The PDK used here is ASAP7 with modified .lib files: the timing, capacitance and power values were changed, while the .lef, .gds and wire RC files are unchanged. All results below are for the modified .lib, and differ from what the original PDK gives.

[src/rtl/dq_pkg.sv]
// dq_pkg: shared helpers and reset constants for the dq_regfile register bank.
package dq_pkg;

    function automatic int addrWidth(input int depth);
        return (depth > 1) ? $clog2(depth) : 1;
    endfunction

    localparam bit RST_BIT = 1'b0;

endpackage

[src/rtl/dq_word.sv]
// dq_word: one enabled storage word with its initialised flag; clear wins over write.
module dq_word
    import dq_pkg::*;
#(
    parameter int WIDTH = 4
) (
    input  logic             clk,
    input  logic             rst_n,
    input  logic             clr,
    input  logic             we,
    input  logic [WIDTH-1:0] d,
    output logic [WIDTH-1:0] q,
    output logic             init
);

    always_ff @(posedge clk or negedge rst_n) begin
        if (!rst_n) begin
            q    <= {WIDTH{RST_BIT}};
            init <= 1'b0;
        end else if (clr) begin
            q    <= {WIDTH{RST_BIT}};
            init <= 1'b0;
        end else if (we) begin
            q    <= d;
            init <= 1'b1;
        end
    end

endmodule

[src/rtl/dq_regfile.sv]
// dq_regfile: DEPTH x WIDTH register bank with registered read port, write bypass,
// initialised-word count and out-of-range error pulse.
module dq_regfile
    import dq_pkg::*;
#(
    parameter int WIDTH = 4,
    parameter int DEPTH = 4,
    parameter int AW    = addrWidth(DEPTH)
) (
    input  logic             clk,
    input  logic             rst_n,
    input  logic             we,
    input  logic [AW-1:0]    waddr,
    input  logic [WIDTH-1:0] wdata,
    input  logic             re,
    input  logic [AW-1:0]    raddr,
    input  logic             clr,
    output logic [WIDTH-1:0] rdata,
    output logic             rvalid,
    output logic             rinit,
    output logic [AW:0]      cnt,
    output logic             err
);

    localparam bit POW2 = (DEPTH == (1 << AW));

    logic [DEPTH-1:0][WIDTH-1:0] memQ;
    logic [DEPTH-1:0]            initQ;
    logic [DEPTH-1:0]            wen;
    logic [WIDTH-1:0]            rdMem;
    logic                        rdInit;
    logic                        wIn;
    logic                        rIn;
    logic                        bypass;
    logic                        newWord;

    assign wIn     = POW2 || (int'(waddr) < DEPTH);
    assign rIn     = POW2 || (int'(raddr) < DEPTH);
    assign bypass  = rIn && we && !clr && (waddr == raddr);
    assign newWord = |(wen & ~initQ);

    // Out-of-range addresses match no word, so they neither write nor read.
    always_comb begin
        wen    = '0;
        rdMem  = '0;
        rdInit = 1'b0;
        for (int i = 0; i < DEPTH; i++) begin
            wen[i] = we && !clr && (int'(waddr) == i);
            rdMem  = (int'(raddr) == i) ? memQ[i] : rdMem;
            rdInit = (int'(raddr) == i) ? initQ[i] : rdInit;
        end
    end

    dq_word #(.WIDTH(WIDTH)) uWord [DEPTH-1:0] (
        .clk  (clk),
        .rst_n(rst_n),
        .clr  (clr),
        .we   (wen),
        .d    (wdata),
        .q    (memQ),
        .init (initQ)
    );

    always_ff @(posedge clk or negedge rst_n) begin
        if (!rst_n) begin
            rdata  <= {WIDTH{RST_BIT}};
            rvalid <= 1'b0;
            rinit  <= 1'b0;
            cnt    <= '0;
            err    <= 1'b0;
        end else begin
            rvalid <= re;
            err    <= (we && !wIn) || (re && !rIn);
            cnt    <= clr ? '0 : cnt + (AW+1)'(newWord);
            if (re) begin
                rdata <= bypass ? wdata : rdMem;
                rinit <= bypass || rdInit;
            end
        end
    end

endmodule
[config.mk]
export PLATFORM = asap7
export DESIGN_NAME = dq_regfile
export DESIGN_NICKNAME = d
export VERILOG_FILES = /design/src/rtl/dq_pkg.sv /design/src/rtl/dq_word.sv /design/src/rtl/dq_regfile.sv
export SDC_FILE = /design/constraint.sdc
export NUM_CORES = 1
export LEC_CHECK = 0
export ABC_AREA = 1
export BUFFER_PORTS_ARGS = -buffer_cell BUFx4_ASAP7_75t_R
export CAP_MARGIN = 20
export CORE_AREA = 1.2 1.2 7.8 8
export CORNER = TC
export DETAILED_ROUTE_END_ITERATION = 12
export DIE_AREA = 0 0 9 9.2
export GPL_TIMING_DRIVEN = 0
export PLACE_DENSITY_LB_ADDON = 0.15
export RECOVER_POWER = 25
export SYNTH_ARGS = -nofsm -noshare
export SYNTH_HDL_FRONTEND = slang
export SYNTH_SLANG_ARGS = --single-unit
export TC_NLDM_LIB_FILES = /design/modified/asap7sc7p5t_AO_RVT_TT_nldm_211120.lib /design/modified/asap7sc7p5t_INVBUF_RVT_TT_nldm_220122.lib /design/modified/asap7sc7p5t_OA_RVT_TT_nldm_211120.lib /design/modified/asap7sc7p5t_SIMPLE_RVT_TT_nldm_211120.lib /design/modified/asap7sc7p5t_SEQ_RVT_TT_nldm_220123.lib
export TNS_END_PERCENT = 50
[constraint.sdc]
# times in ps, capacitances in fF
create_clock -name clk -period 200 [get_ports clk]
set_input_delay 60 -clock clk [delete_from_list [all_inputs] [get_ports clk]]
set_output_delay 60 -clock clk [all_outputs]
set_load 1 [all_outputs]
[asap7_excerpts/config.mk]
# From asap7/config.mk (excerpt)
# The design's config.mk overrides what is set with ?=.
export DONT_USE_CELLS          = *x1p*_ASAP7* *xp*_ASAP7*
export DONT_USE_CELLS          += SDF* ICG*
export PLACE_DENSITY ?= 0.60
export MIN_ROUTING_LAYER       ?= M2
export MIN_CLK_ROUTING_LAYER   ?= M4
export MAX_ROUTING_LAYER       ?= M7
[asap7_excerpts/tech.lef]
# From asap7/lef/asap7_tech_1x_201209.lef (excerpt)
LAYER M2
  TYPE ROUTING ;
  DIRECTION HORIZONTAL ;
  WIDTH 0.018 ;
  PITCH 0.045 0.036 ;
END M2
LAYER M3
  TYPE ROUTING ;
  DIRECTION VERTICAL ;
  PITCH 0.036 ;
  WIDTH 0.018 ;
END M3
LAYER M4
  TYPE ROUTING ;
  DIRECTION HORIZONTAL ;
  PITCH 0.048 ;
  WIDTH 0.024 ;
END M4
LAYER M5
  TYPE ROUTING ;
  DIRECTION VERTICAL ;
  PITCH 0.048 ;
  WIDTH 0.024 ;
END M5
LAYER M6
  TYPE ROUTING ;
  DIRECTION HORIZONTAL ;
  PITCH 0.064 ;
  WIDTH 0.032 ;
END M6
LAYER M7
  TYPE ROUTING ;
  DIRECTION VERTICAL ;
  PITCH 0.064 ;
  WIDTH 0.032 ;
  TYPE ROUTING ;
  DIRECTION VERTICAL ;
END M7
# From asap7/lef/asap7sc7p5t_28_R_1x_220121a.lef (excerpt)
SITE asap7sc7p5t
  CLASS CORE ;
  SIZE 0.054 BY 0.270 ;
END asap7sc7p5t
[asap7_excerpts/setRC.tcl]
# From asap7/setRC.tcl (excerpt)
# Resistance in kohm and capacitance in fF, per um of wire. Final timing uses extracted values instead.
set_layer_rc -layer M2 -resistance 4.62311E-02 -capacitance 1.84542E-01
set_layer_rc -layer M3 -resistance 3.63251E-02 -capacitance 1.53955E-01
set_layer_rc -layer M4 -resistance 2.03083E-02 -capacitance 1.89434E-01
set_layer_rc -layer M5 -resistance 1.93005E-02 -capacitance 1.71593E-01
set_layer_rc -layer M6 -resistance 1.18619E-02 -capacitance 1.76146E-01
set_layer_rc -layer M7 -resistance 1.25311E-02 -capacitance 1.47030E-01
set_wire_rc -signal -resistance 3.23151E-02 -capacitance 1.73323E-01
set_wire_rc -clock -resistance 5.13971E-02 -capacitance 1.44549E-01
[asap7_excerpts/modified/cells.lib]
/* modified .lib: these are not the original PDK's values */
/* An excerpt, not the whole library; the values are the modified ones that the flow read. It holds,
   for a selection of cell families, the type with the most instances after synthesis of the first
   run. It also covers part of the worst setup path after layout of the first run. Some of that
   path's arcs have their delay table, with only the index points near the path's slews and loads.
   Further tables are examples, with their first few index points only. All files have the units and
   conditions of the first. Other cells, attributes and tables are omitted. */
/* /design/modified/asap7sc7p5t_AO_RVT_TT_nldm_211120.lib (modified) */
library (asap7sc7p5t_AO_RVT_TT_nldm_211120) {
  delay_model : table_lookup;
  capacitive_load_unit (1,ff);
  leakage_power_unit : "1pW";
  time_unit : "1ps";
  voltage_unit : "1V";
  nom_voltage : 0.7;
  lu_table_template (delay_template_7x7_x1) {
    variable_1 : input_net_transition;
    variable_2 : total_output_net_capacitance;
  }
  power_lut_template (power_template_7x7_x1) {
    variable_1 : input_transition_time;
    variable_2 : total_output_net_capacitance;
  }
  cell (AO32x1_ASAP7_75t_R) {
    area : 0.11664;
    leakage_power () {
      value : 82.0741;
    }
    pin (Y) {
      direction : output;
      function : "(A1 * A2 * A3) + (B1 * B2)";
      max_capacitance : 46.08;
      timing () {
        related_pin : "A1";
        timing_sense : positive_unate;
        timing_type : combinational;
        cell_rise (delay_template_7x7_x1) {
          index_1 ("5, 10");
          index_2 ("0.72, 1.44, 2.88");
          values ( \
            "16.538, 19.2808, 24.0866", \
            "17.5045, 20.2875, 25.0914" \
          );
        }
      }
      internal_power () {
        related_pin : "B2";
        when : "(!A1 * !A2 * !A3 * B1)";
        rise_power (power_template_7x7_x1) {
          index_1 ("5, 10, 20");
          index_2 ("0.72, 1.44");
          values ( \
            "0.185947, 0.192691", \
            "0.181378, 0.188045", \
            "0.174368, 0.179347" \
          );
        }
      }
    }
    pin (A1) {
      direction : input;
      capacitance : 0.733503;
    }
    pin (A2) {
      direction : input;
      capacitance : 0.608633;
    }
    pin (A3) {
      direction : input;
      capacitance : 0.679377;
    }
    pin (B1) {
      direction : input;
      capacitance : 0.646854;
    }
    pin (B2) {
      direction : input;
      capacitance : 0.585654;
    }
  }
}
/* /design/modified/asap7sc7p5t_INVBUF_RVT_TT_nldm_220122.lib (modified) */
library (asap7sc7p5t_INVBUF_RVT_TT_nldm_211120) {
  lu_table_template (delay_template_7x7_x1) {
    variable_1 : input_net_transition;
    variable_2 : total_output_net_capacitance;
  }
  cell (BUFx2_ASAP7_75t_R) {
    area : 0.0729;
    leakage_power () {
      value : 122.783;
    }
    pin (Y) {
      direction : output;
      function : "A";
      max_capacitance : 92.16;
    }
    pin (A) {
      direction : input;
      capacitance : 0.587707;
    }
  }
  cell (BUFx4f_ASAP7_75t_R) {
    area : 0.11664;
    pin (Y) {
      direction : output;
      function : "A";
      max_capacitance : 184.32;
      timing () {
        related_pin : "A";
        timing_sense : positive_unate;
        timing_type : combinational;
        cell_rise (delay_template_7x7_x1) {
          index_1 ("20, 40");
          index_2 ("2.88, 5.76");
          values ( \
            "14.7982, 17.0654", \
            "18.3225, 20.6608" \
          );
        }
      }
    }
    pin (A) {
      direction : input;
      capacitance : 1.10461;
    }
  }
  cell (INVx1_ASAP7_75t_R) {
    area : 0.04374;
    leakage_power () {
      value : 40.4155;
    }
    pin (Y) {
      direction : output;
      function : "!A";
      max_capacitance : 46.08;
    }
    pin (A) {
      direction : input;
      capacitance : 0.905095;
    }
  }
  cell (INVx2_ASAP7_75t_R) {
    area : 0.05832;
    pin (Y) {
      direction : output;
      function : "!A";
      max_capacitance : 92.16;
      timing () {
        related_pin : "A";
        timing_sense : negative_unate;
        timing_type : combinational;
        cell_rise (delay_template_7x7_x1) {
          index_1 ("20, 40");
          index_2 ("2.88, 5.76, 11.52");
          values ( \
            "14.8192, 20.7805, 32.1129", \
            "20.0835, 27.8112, 39.6002" \
          );
        }
      }
    }
    pin (A) {
      direction : input;
      capacitance : 1.7415;
    }
  }
}
/* /design/modified/asap7sc7p5t_OA_RVT_TT_nldm_211120.lib (modified) */
library (asap7sc7p5t_OA_RVT_TT_nldm_211120) {
  lu_table_template (delay_template_7x7_x1) {
    variable_1 : input_net_transition;
    variable_2 : total_output_net_capacitance;
  }
  cell (OAI21x1_ASAP7_75t_R) {
    area : 0.11664;
    leakage_power () {
      value : 96.6586;
    }
    pin (Y) {
      direction : output;
      function : "(!A1 * !A2) + (!B)";
      max_capacitance : 46.08;
      timing () {
        related_pin : "A1";
        timing_sense : negative_unate;
        timing_type : combinational;
        cell_rise (delay_template_7x7_x1) {
          index_1 ("5, 10, 20");
          index_2 ("0.72, 1.44");
          values ( \
            "8.98849, 11.4678", \
            "10.3083, 12.8125", \
            "13.0458, 15.68" \
          );
        }
      }
    }
    pin (A1) {
      direction : input;
      capacitance : 1.30151;
    }
    pin (A2) {
      direction : input;
      capacitance : 1.11442;
    }
    pin (B) {
      direction : input;
      capacitance : 1.46331;
    }
  }
}
/* /design/modified/asap7sc7p5t_SIMPLE_RVT_TT_nldm_211120.lib (modified) */
library (asap7sc7p5t_SIMPLE_RVT_TT_nldm_211120) {
  lu_table_template (delay_template_7x7_x1) {
    variable_1 : input_net_transition;
    variable_2 : total_output_net_capacitance;
  }
  power_lut_template (power_template_7x7_x1) {
    variable_1 : input_transition_time;
    variable_2 : total_output_net_capacitance;
  }
  cell (AND3x1_ASAP7_75t_R) {
    area : 0.08748;
    leakage_power () {
      value : 61.4636;
    }
    pin (Y) {
      direction : output;
      function : "(A * B * C)";
      max_capacitance : 46.08;
      timing () {
        related_pin : "A";
        timing_sense : positive_unate;
        timing_type : combinational;
        cell_rise (delay_template_7x7_x1) {
          index_1 ("5, 10");
          index_2 ("0.72, 1.44, 2.88");
          values ( \
            "16.4274, 19.2642, 24.1157", \
            "17.3993, 20.2715, 25.0673" \
          );
        }
      }
      internal_power () {
        related_pin : "C";
        rise_power (power_template_7x7_x1) {
          index_1 ("5, 10, 20");
          index_2 ("0.72, 1.44, 2.88");
          values ( \
            "0.188454, 0.196674, 0.20551", \
            "0.182256, 0.1901, 0.198989", \
            "0.17312, 0.180237, 0.184652" \
          );
        }
      }
    }
    pin (A) {
      direction : input;
      capacitance : 0.636935;
    }
    pin (B) {
      direction : input;
      capacitance : 0.597256;
    }
    pin (C) {
      direction : input;
      capacitance : 0.596473;
    }
  }
  cell (NAND3x1_ASAP7_75t_R) {
    area : 0.16038;
    leakage_power () {
      value : 70.1916;
    }
    pin (Y) {
      direction : output;
      function : "(!A) + (!B) + (!C)";
      max_capacitance : 46.08;
      timing () {
        related_pin : "A";
        timing_sense : negative_unate;
        timing_type : combinational;
        cell_rise (delay_template_7x7_x1) {
          index_1 ("5, 10");
          index_2 ("0.72, 1.44");
          values ( \
            "7.38694, 9.81312", \
            "8.63231, 11.0724" \
          );
        }
      }
    }
    pin (A) {
      direction : input;
      capacitance : 1.81101;
    }
    pin (B) {
      direction : input;
      capacitance : 1.76446;
    }
    pin (C) {
      direction : input;
      capacitance : 1.6912;
    }
  }
  cell (NOR2x1_ASAP7_75t_R) {
    area : 0.08748;
    leakage_power () {
      value : 54.1614;
    }
    pin (Y) {
      direction : output;
      function : "(!A * !B)";
      max_capacitance : 46.08;
      timing () {
        related_pin : "A";
        timing_sense : negative_unate;
        timing_type : combinational;
        cell_rise (delay_template_7x7_x1) {
          index_1 ("5, 10");
          index_2 ("0.72, 1.44, 2.88");
          values ( \
            "7.78677, 10.1407, 14.778", \
            "9.04829, 11.4208, 16.0822" \
          );
        }
      }
    }
    pin (A) {
      direction : input;
      capacitance : 0.981333;
    }
    pin (B) {
      direction : input;
      capacitance : 0.996836;
    }
  }
  cell (OR4x1_ASAP7_75t_R) {
    area : 0.10206;
    leakage_power () {
      value : 95.9331;
    }
    pin (Y) {
      direction : output;
      function : "(A) + (B) + (C) + (D)";
      max_capacitance : 46.08;
      timing () {
        related_pin : "A";
        timing_sense : positive_unate;
        timing_type : combinational;
        cell_rise (delay_template_7x7_x1) {
          index_1 ("5, 10, 20");
          index_2 ("0.72, 1.44, 2.88");
          values ( \
            "11.2021, 13.7466, 18.5797", \
            "12.6089, 15.1414, 19.9789", \
            "15.0282, 17.5622, 22.4061" \
          );
        }
      }
    }
    pin (A) {
      direction : input;
      capacitance : 0.71541;
    }
    pin (B) {
      direction : input;
      capacitance : 0.662226;
    }
    pin (C) {
      direction : input;
      capacitance : 0.657332;
    }
    pin (D) {
      direction : input;
      capacitance : 0.680678;
    }
  }
  cell (TIEHIx1_ASAP7_75t_R) {
    area : 0.04374;
    leakage_power () {
      value : 0.5261;
    }
    pin (H) {
      direction : output;
      function : "1";
    }
  }
  cell (XNOR2x1_ASAP7_75t_R) {
    area : 0.17496;
    leakage_power () {
      value : 248.612;
    }
    pin (Y) {
      direction : output;
      function : "(A * B) + (!A * !B)";
      max_capacitance : 46.08;
      timing () {
        related_pin : "A";
        timing_sense : positive_unate;
        timing_type : combinational;
        when : "B";
        cell_rise (delay_template_7x7_x1) {
          index_1 ("5, 10");
          index_2 ("0.72, 1.44");
          values ( \
            "19.2509, 21.4211", \
            "20.6846, 22.7593" \
          );
        }
      }
    }
    pin (A) {
      direction : input;
      capacitance : 2.12738;
    }
    pin (B) {
      direction : input;
      capacitance : 2.12289;
    }
  }
}
/* /design/modified/asap7sc7p5t_SEQ_RVT_TT_nldm_220123.lib (modified) */
library (asap7sc7p5t_SEQ_RVT_TT_nldm_220123) {
  lu_table_template (delay_template_7x7) {
    variable_1 : input_net_transition;
    variable_2 : total_output_net_capacitance;
  }
  power_lut_template (passive_power_template_7x1) {
    variable_1 : input_transition_time;
  }
  cell (DFFASRHQNx1_ASAP7_75t_R) {
    area : 0.37908;
    leakage_power () {
      value : 279.898;
    }
    pin (QN) {
      direction : output;
      function : "IQN";
      max_capacitance : 46.08;
      timing () {
        related_pin : "CLK";
        timing_sense : non_unate;
        timing_type : rising_edge;
        cell_fall (delay_template_7x7) {
          index_1 ("10, 20, 40, 80");
          index_2 ("2.88, 5.76, 11.52");
          values ( \
            "57.2247, 68.3708, 86.315", \
            "60.0141, 71.1623, 89.108", \
            "64.7183, 75.8698, 93.8282", \
            "71.5416, 82.6961, 100.657" \
          );
        }
      }
    }
    pin (CLK) {
      direction : input;
      capacitance : 0.652688;
      internal_power () {
        when : "(!D * !RESETN * !SETN * !QN)";
        rise_power (passive_power_template_7x1) {
          index_1 ("5, 10");
          values ( \
            "0.323087, 0.319571" \
          );
        }
      }
    }
    pin (D) {
      direction : input;
      capacitance : 0.791967;
    }
    pin (RESETN) {
      direction : input;
      capacitance : 1.0431;
    }
    pin (SETN) {
      direction : input;
      capacitance : 1.52202;
    }
    ff (IQN,IQNN) {
      clear : "!SETN";
      clocked_on : "CLK";
      next_state : "!D";
      preset : "!RESETN";
    }
  }
}
Results with the modified .lib:
# The excerpt's cells in the synthesized netlist of the first run
[synth_cells_by_type]
columns = ["lib_cell", "count", "area_um2"]
rows = [
  ["INVx1", 33, 1.443],
  ["DFFASRHQNx1", 29, 10.993],
  ["AND3x1", 17, 1.487],
  ["AO32x1", 16, 1.866],
  ["NOR2x1", 9, 0.787],
  ["NAND3x1", 5, 0.802],
  ["OAI21x1", 4, 0.467],
  ["OR4x1", 4, 0.408],
  ["BUFx2", 3, 0.219],
  ["INVx2", 3, 0.175],
  ["XNOR2x1", 2, 0.350],
  ["TIEHIx1", 1, 0.044],
  ["other types (16)", 48, 5.307],
  ["all cells", 174, 24.349],
]

# Cell delays on the worst setup path of the routed design of the first run
# Extracted parasitics: loads include the wires, and delays are computed at the effective capacitance, not at the whole load.
[layout_path_start]
path_kind = "flip-flop to output port"
launch_clk_at_ps = 35.9
[layout_arcs]
columns = ["lib_cell", "arc", "edges", "input_wire_delay_ps", "input_slew_ps", "output_load_fF", "arc_delay_ps"]
rows = [
  ["DFFASRHQNx1", "CLK->QN", "rise->fall", 0.0, 24.4, 3.15, 62.0],
  ["INVx2", "A->Y", "fall->rise", 0.2, 33.6, 5.08, 23.7],
  ["BUFx4f", "A->Y", "rise->rise", 0.2, 30.3, 1.22, 15.3],
]
[layout_capture]
arrival_time_ps = 137.5
required_ps = 140.0
setup_slack_ps = 2.5

Results with the modified .lib:
==> qor.yml, run 1 <==
global_route:
  grt_pass1_vias: 1605
  globalRoute.totalOverflow: 0
  grt_use_total: 0.0719
  first_pass_grt_wire_length_um: 753
  grt_max_degree: 30
critical_path:
  worst_ep_required_time_ps: 140
  crit_path_max_incr_delay_ps: 62
  worst_setup_path_endpoint: "cnt[1]"
  worst_ep_arrival_time_ps: 137
  worst-setup-path-type: "reg2out"
  end_kind: "output pin"
  worst_r2r_endpoint: "cnt[1]"
  cp_cell_sequence: "INVx2, BUFx4f"
  cp-startpoint: "cnt[1]"
  slowest_stage: "DFFASRHQNx1"
  worst_r2r_startpoint: "uWord[1].init"
  timing.reg2reg.worst_path_depth: 5
  worst-r2r-setup-slack_ps: 35
  critPathLaunchType: "flip-flop"
  critPathMaxFanout: 4
cells_and_area:
  design.final.nets: 243
  share_of_post_route_cells_with_drive_strength_above_1: 0.273
  antenna_cells: 0
  area_growth_syn_to_layout_pct: 22.6
synth:
  synth_compound_gate_area_share: 0.163
  synth_fa_ha_area_frac: 0
  syn_area_um2: 24.3
  synth_seq_area_share: 0.451
  largest_family_of_logic_cells_by_synthesized_area: "simple AND/OR/NAND/NOR gates"
  synth-simple-area-share: 0.257
  yosysUniqueCellTypes: 28
  synth_xor_area_frac: 0.0144
  postSynthAreaPerCell_um2: 0.140
  count_of_mapped_cells_out_of_synthesis: 174
  synth_warnings: 1
  synth_register_bits: 29
sta:
  fmax_mhz: 5060
  rsz0062_at_grt: "true"
  timing.final.max_slew_violations: 0
  setup_ws_ps: 2.54
  finClkSkew_ps: 3.54
  worst_pin_slew_ps: 120
  post-route-period-util: 0.987
  finalHoldViolations: 0
  maxSlewHeadroom: 0.626
  final.setup.tns_ps: 0
  finalSetupViolations: 0
  period_minus_slack_ps: 197
power:
  power_per_cell_area_nw_per_um2: 13200
  power.combinational.fraction: 0.252
  swShare: 0.340
  power_frac_clock: 0.375
  irDropWorstVdd_mv: 3.34
  power.leakage_nw: 17.7
  cellInternalPower_uw: 260
  switching_power_uw: 134
  power.sequential.fraction: 0.373
clock_tree:
  clk_root_buffer_cell: "BUFx2"
  cts_tree: "built"
  clk_pin_slew_worst_paths_ps: 24
  cts_inserted_buffers: 5
  clock_path_buffers: 2
  cts_htree_levels: 2
  clock_latency_ps: 36
  cts.sink_count: 29
  cts.hold.buffers_added: 0
detailed_routing:
  vias: 1739
  detail_route.wl_per_cell_um: 1.63
  m2Wirelength_um: 152
  m3WireLength_um: 232
  detail_route.first_pass.iterations: 3
  vias_per_cell: 6.23
  antenna_violating_nets_remaining: 0
  drt-total-wl_um: 455
  detail_route.drc_violations: 0
  top_layer: "M5"
  wl_m4_um: 56
  drt_first_iter_violations: 70
placed_design:
  io_buffer_count: 20
  place_hpwl_um: 362
  dp_worst_setup_slack_ps: -9.91
  gp_congestion: 0.530
die:
  die_area_um2: 82.8
  fp.dieW_um: 9
  core-area_um2: 42.3
  fp.dieH_um: 9.20
  initial_core_util: 0.575
  rows: 24
  pin_count: 23
run:
  cap_violations: 0
status:
  run_status: "complete, no violations"
worst_hold_path:
  worst_hold_path_type: "in2reg"
==> placed cells by master, fill, tap and decap left out, drive strengths merged <==
master	n
AND3	18
AOI21	4
TIELO	1
AO32	16
OA21	2
NAND3	5
NAND2	5
AOI22	1
DFFASRHQN	29
AND2	9
AO21	9
INV	38
OR3	4
OR4	4
NOR2	15
AND5	1
OAI21	4
XNOR2	2
TIEHI	29
BUF	35
==> power by group through the flow <==
stage	registers, mW	clock network [mW]	logic, mW
floorplan	0.150	0	0.0688
global placement	0.150	0	0.0982
detailed placement	0.151	0	0.0991
CTS	0.147	0.149	0.0994
global route	0.147	0.155	0.103
finish	0.147	0.148	0.0993
==> flip-flops by register name, summed over array words and instances, names as in the netlist <==
signal      cells
cnt             3
rvalid          1
rinit           1
uWord.q        16
rdata           4
uWord.init      4
==> layer usage <==
layer	up-vias	GRT usage
M7	-	0
M6	0	0
M5	0	0.0231
M4	15	0.0248
M3	122	0.143
M2	940	0.160
M1	662	-
==> how the worst min path moves through the flow <==
stage / from / end / slack (ps) / cells after the start
finish: clr / cnt[2] / 27 / 2
floorplan: rst_n / cnt[0] / 42 / 0
global placement: rinit / rinit / 50 / 1
detailed placement: rinit / rinit / 50 / 1
global route: clr / cnt[2] / 25 / 2
CTS: clr / cnt[2] / 25 / 2
==> through the flow <==
step	instances	utilization	cell area, um^2	hold WS, ps	power [mW]
after floorplan	202	-	25.6	42.4	0.219
after global placement	270	0.685	29.0	49.8	0.248
after detailed placement	270	0.685	29.0	50.0	0.250
after CTS	278	0.704	29.8	25.5	0.395
after global routing	279	0.705	29.9	25.0	0.406
final	279	0.705	29.9	27.3	0.394
==> area by class of cell <==
type	count	area (um^2)
tie	30	1.31
timing repair buffer	21	2.14
clock buffer	7	0.656
inverter	37	1.74
tap	48	1.40
sequential	29	11.0
buffer	7	0.977
multi-input combinational	99	10.6
fill	235	12.5
clock inverter	1	0.0583
==> cell families after synthesis <==
logic type | after synthesis
xor+xnor | 2
compound gates | 36
buf+inv | 44
flops | 29
simple gates | 61
other cells | 2
==> critical path: cells and delay by family (launching register included) <==
| kind | cells | cell delay, ps |
|---|---|---|
| buf+inv | 2 | 39 |
| flops | 1 | 62 |
==> synthesized netlist by cell type <==
library cell | instances | area, um^2
INVx1 | 33 | 1.44
DFFASRHQNx1 | 29 | 11.0
AND3x1 | 17 | 1.49
AO32x1 | 16 | 1.87
AND2x2 | 9 | 0.787
NOR2x1 | 9 | 0.787
AO21x1 | 6 | 0.525
NOR2x2 | 6 | 0.875
NAND2x1 | 5 | 0.437
NAND3x1 | 5 | 0.802
AOI21x1 | 4 | 0.467
OAI21x1 | 4 | 0.467
OR3x1 | 4 | 0.350
OR4x1 | 4 | 0.408
AO21x2 | 3 | 0.306
BUFx2 | 3 | 0.219
INVx2 | 3 | 0.175
BUFx12f | 2 | 0.525
OA21x2 | 2 | 0.204
XNOR2x1 | 2 | 0.350
AND3x4 | 1 | 0.204
AND5x1 | 1 | 0.117
AOI22x1 | 1 | 0.146
BUFx3 | 1 | 0.0875
BUFx6f | 1 | 0.146
INVx4 | 1 | 0.0875
TIEHIx1 | 1 | 0.0437
TIELOx1 | 1 | 0.0437
==> what timing repair did <==
| item | in CTS | in global routing |
|---|---|---|
| setup buffers | 0 | 1 |
| resized for setup | 4 | 1 |
| gates cloned | 0 | 0 |
| setup endpoints to repair | 3 | 3 |
No activity file was read; power rests on OpenSTA's default activity.
==> inputs of run 2 (changes only) <==
--- a/config.mk
+++ b/config.mk
@@ -8,10 +8,12 @@
 export ABC_AREA = 1
 export BUFFER_PORTS_ARGS = -buffer_cell BUFx4_ASAP7_75t_R
 export CAP_MARGIN = 20
-export CORE_AREA = 1.2 1.2 7.8 8
+export CELL_PAD_IN_SITES_DETAIL_PLACEMENT = 1
+export CELL_PAD_IN_SITES_GLOBAL_PLACEMENT = 1
+export CORE_AREA = 1.2 1.2 8.6 8.8
 export CORNER = TC
 export DETAILED_ROUTE_END_ITERATION = 12
-export DIE_AREA = 0 0 9 9.2
+export DIE_AREA = 0 0 9.8 10
 export GPL_TIMING_DRIVEN = 0
 export PLACE_DENSITY_LB_ADDON = 0.15
 export RECOVER_POWER = 25
Results with the modified .lib:
==> run 2 against run 1 <==
Sequential power about the same. Power increased by 16%. Clock skew about the same. Worst setup slack got worse by 1.0 ps. Cell area increased by 2.2%. Sequential share of layout area decreased by 0.79 points. Sequential cell count unchanged. First-iteration DRC count decreased by 50%. Critical path type unchanged. Largest cell class unchanged.
==> qor.yml, run 2 (synthesis gave the netlist of run 1 again) <==
status:
  run_status: "complete, no violations"
worst_hold_path:
  worst_hold_path_type: "in2reg"
cells_and_area:
  reg_top3: "uWord.q x16, rdata x4, uWord.init x4"
  largest_reg_flops: 16  # unchanged
  largest-register: "uWord.q"
  area_used_by_multi_input_combinational_logic_um2: 10.6  # unchanged
  layout.cells.most_common_list: "31 x INVx1, 29 x DFFASRHQNx1, 29 x TIEHIx1"
  antenna_cells: 0  # unchanged
  layout.cells.non_filler: 287  # +2.9%
  area.sequential_um2: 11.0  # unchanged
  design.final.nets: 245  # +0.82%
  number_of_inserted_filler_cells_in_the_final_layout: 379  # +61%
  area_growth_syn_to_layout_pct: 25.3
  layout.cells.most_common: "INVx1"
  share_of_post_route_cells_with_drive_strength_above_1: 0.279  # +0.00624
run:
  cap_violations: 0  # unchanged
detailed_routing:
  m3WireLength_um: 265  # +14%
  drt_first_iter_violations: 35  # -50%
  wl_m4_um: 28  # -50%
  antenna_violating_nets_remaining: 0  # unchanged
  vias_per_cell: 6.10  # -2.1%
  m2Wirelength_um: 193  # +27%
  detail_route.first_pass.iterations: 2  # -1
  vias: 1751  # +0.69%
  detail_route.drc_violations: 0  # unchanged
  detail_route.wl_per_cell_um: 1.79  # +9.8%
  drt-total-wl_um: 514  # +13%
critical_path:
  worst_ep_arrival_time_ps: 138  # about the same
  end_kind: "output pin"
  worst_ep_required_time_ps: 140  # about the same
  critPathMaxFanout: 4  # unchanged
  critPathLaunchType: "flip-flop"
  worst-setup-path-type: "reg2out"
sta:
  rsz0062_at_grt: "true"
  fmax_mhz: 5040  # -0.51%
  setup_ws_ps: 1.52  # -1.01 ps
  worst_pin_slew_ps: 127  # +7.46 ps
  period_minus_slack_ps: 198  # +1.01 ps
  finalHoldViolations: 0  # unchanged
  maxSlewHeadroom: 0.603  # -0.0233
  timing.final.max_slew_violations: 0  # unchanged
  post-route-period-util: 0.992  # +0.00507
  finalSetupViolations: 0  # unchanged
  hold_ws_ps: 26.0  # -1.31 ps
  finClkSkew_ps: 3.53  # -0.00775 ps
  final.setup.tns_ps: 0  # unchanged
clock_tree:
  cts_htree_levels: 2  # unchanged
  cts_tree: "built"
  clock_path_buffers: 2  # unchanged
  cts.sink_count: 29  # unchanged
  cts_inserted_buffers: 5  # unchanged
  clock_latency_ps: 37  # about the same
  clk_pin_slew_worst_paths_ps: 26  # +2 ps
  cts.hold.buffers_added: 0  # unchanged
  clk_root_buffer_cell: "BUFx2"
die:
  core-area_um2: 53.5  # +26%
  die_area_um2: 98.0  # +18%
  fp.dieH_um: 10  # +8.7%
  fp.dieW_um: 9.80  # +8.9%
  initial_core_util: 0.455  # -0.120
  pin_count: 23  # unchanged
  rows: 27  # +13%
power:
  report.power.total_uw: 455  # +16%
  power.leakage_nw: 18.5  # +4.5%
  power_per_cell_area_nw_per_um2: 14900  # +13%
  irDropWorstVdd_mv: 4.53  # +36%
global_route:
  globalRoute.totalOverflow: 0  # unchanged
  grt_pass1_vias: 1699  # +5.9%
  first_pass_grt_wire_length_um: 840  # +12%
  grt_use_total: 0.0684  # -0.00356
  grt_max_degree: 30  # unchanged
placed_design:
  numPlacedInstances: 276  # +2.2%
  place_hpwl_um: 402  # +11%
  gp_congestion: 0.523  # -1.3%
  io_buffer_count: 20  # unchanged
  dp_worst_setup_slack_ps: -11.0  # -1.05 ps
run 2: what timing repair did:
| item | 4_1_cts | 5_1_grt |
|---|---|---|
| setup buffers | 1 | 2 |
| cloned | 0 | 0 |
| setup endpoints to repair | 3 | 3 |
| gates resized for setup | 3 | 1 |
run 2: final cells by class:
class	count	area share
flip-flops and latches	29	0.360
multi-input cells	99	0.347
repair buffers	23	0.0755
inverters	37	0.0569
well taps	54	0.0516
tie cells	30	0.0430
clock buffers	8	0.0339
plain buffers	7	0.0320
run 2: worst paths after layout:
check | startpoint | to | slack (ps) | cells past startpoint
max | cnt[1] | cnt[1] | 2 | 2
min | clr | cnt[2] | 26 | 2
max reg2reg | uWord[3].init | cnt[1] | 35 | 5
min reg2reg | rinit | rinit | 49 | 1
max in group asynchronous | rst_n | uWord[2].init | 128 | 1
min in group asynchronous | rst_n | rdata[0] | 37 | 1
run 2: stage by stage:
stage,cell area (um^2),utilization
after global routing,30.5,0.570
after floorplan,25.6,-
after CTS,30.4,0.567
after global placement,29.2,0.545
after detailed placement,29.2,0.545
final,30.5,0.570
run 2: power breakdown:
| group | internal, mW | total [mW] | switching, mW | leakage (nW) |
|---|---|---|---|---|
| combinational | 0.0493 | 0.102 | 0.0525 | 13.1 |
| clock | 0.130 | 0.207 | 0.0772 | 1.23 |
| sequential | 0.140 | 0.146 | 0.00659 | 4.18 |
run 2: routing by layer:
metal | vias up | global-route usage | share of wire
M1 | 667 | - | -
M2 | 967 | 0.141 | 0.38
M3 | 90 | 0.141 | 0.52
M4 | 27 | 0.0180 | 0.054
M5 | 0 | 0.0316 | 0.053
M6 | 0 | 0 | 0
M7 | - | 0 | 0
run 2: worst max-delay path: stages, from the launching register on:
cell         delay [ps]
DFFASRHQNx1          61
INVx2                24
BUFx4f               16
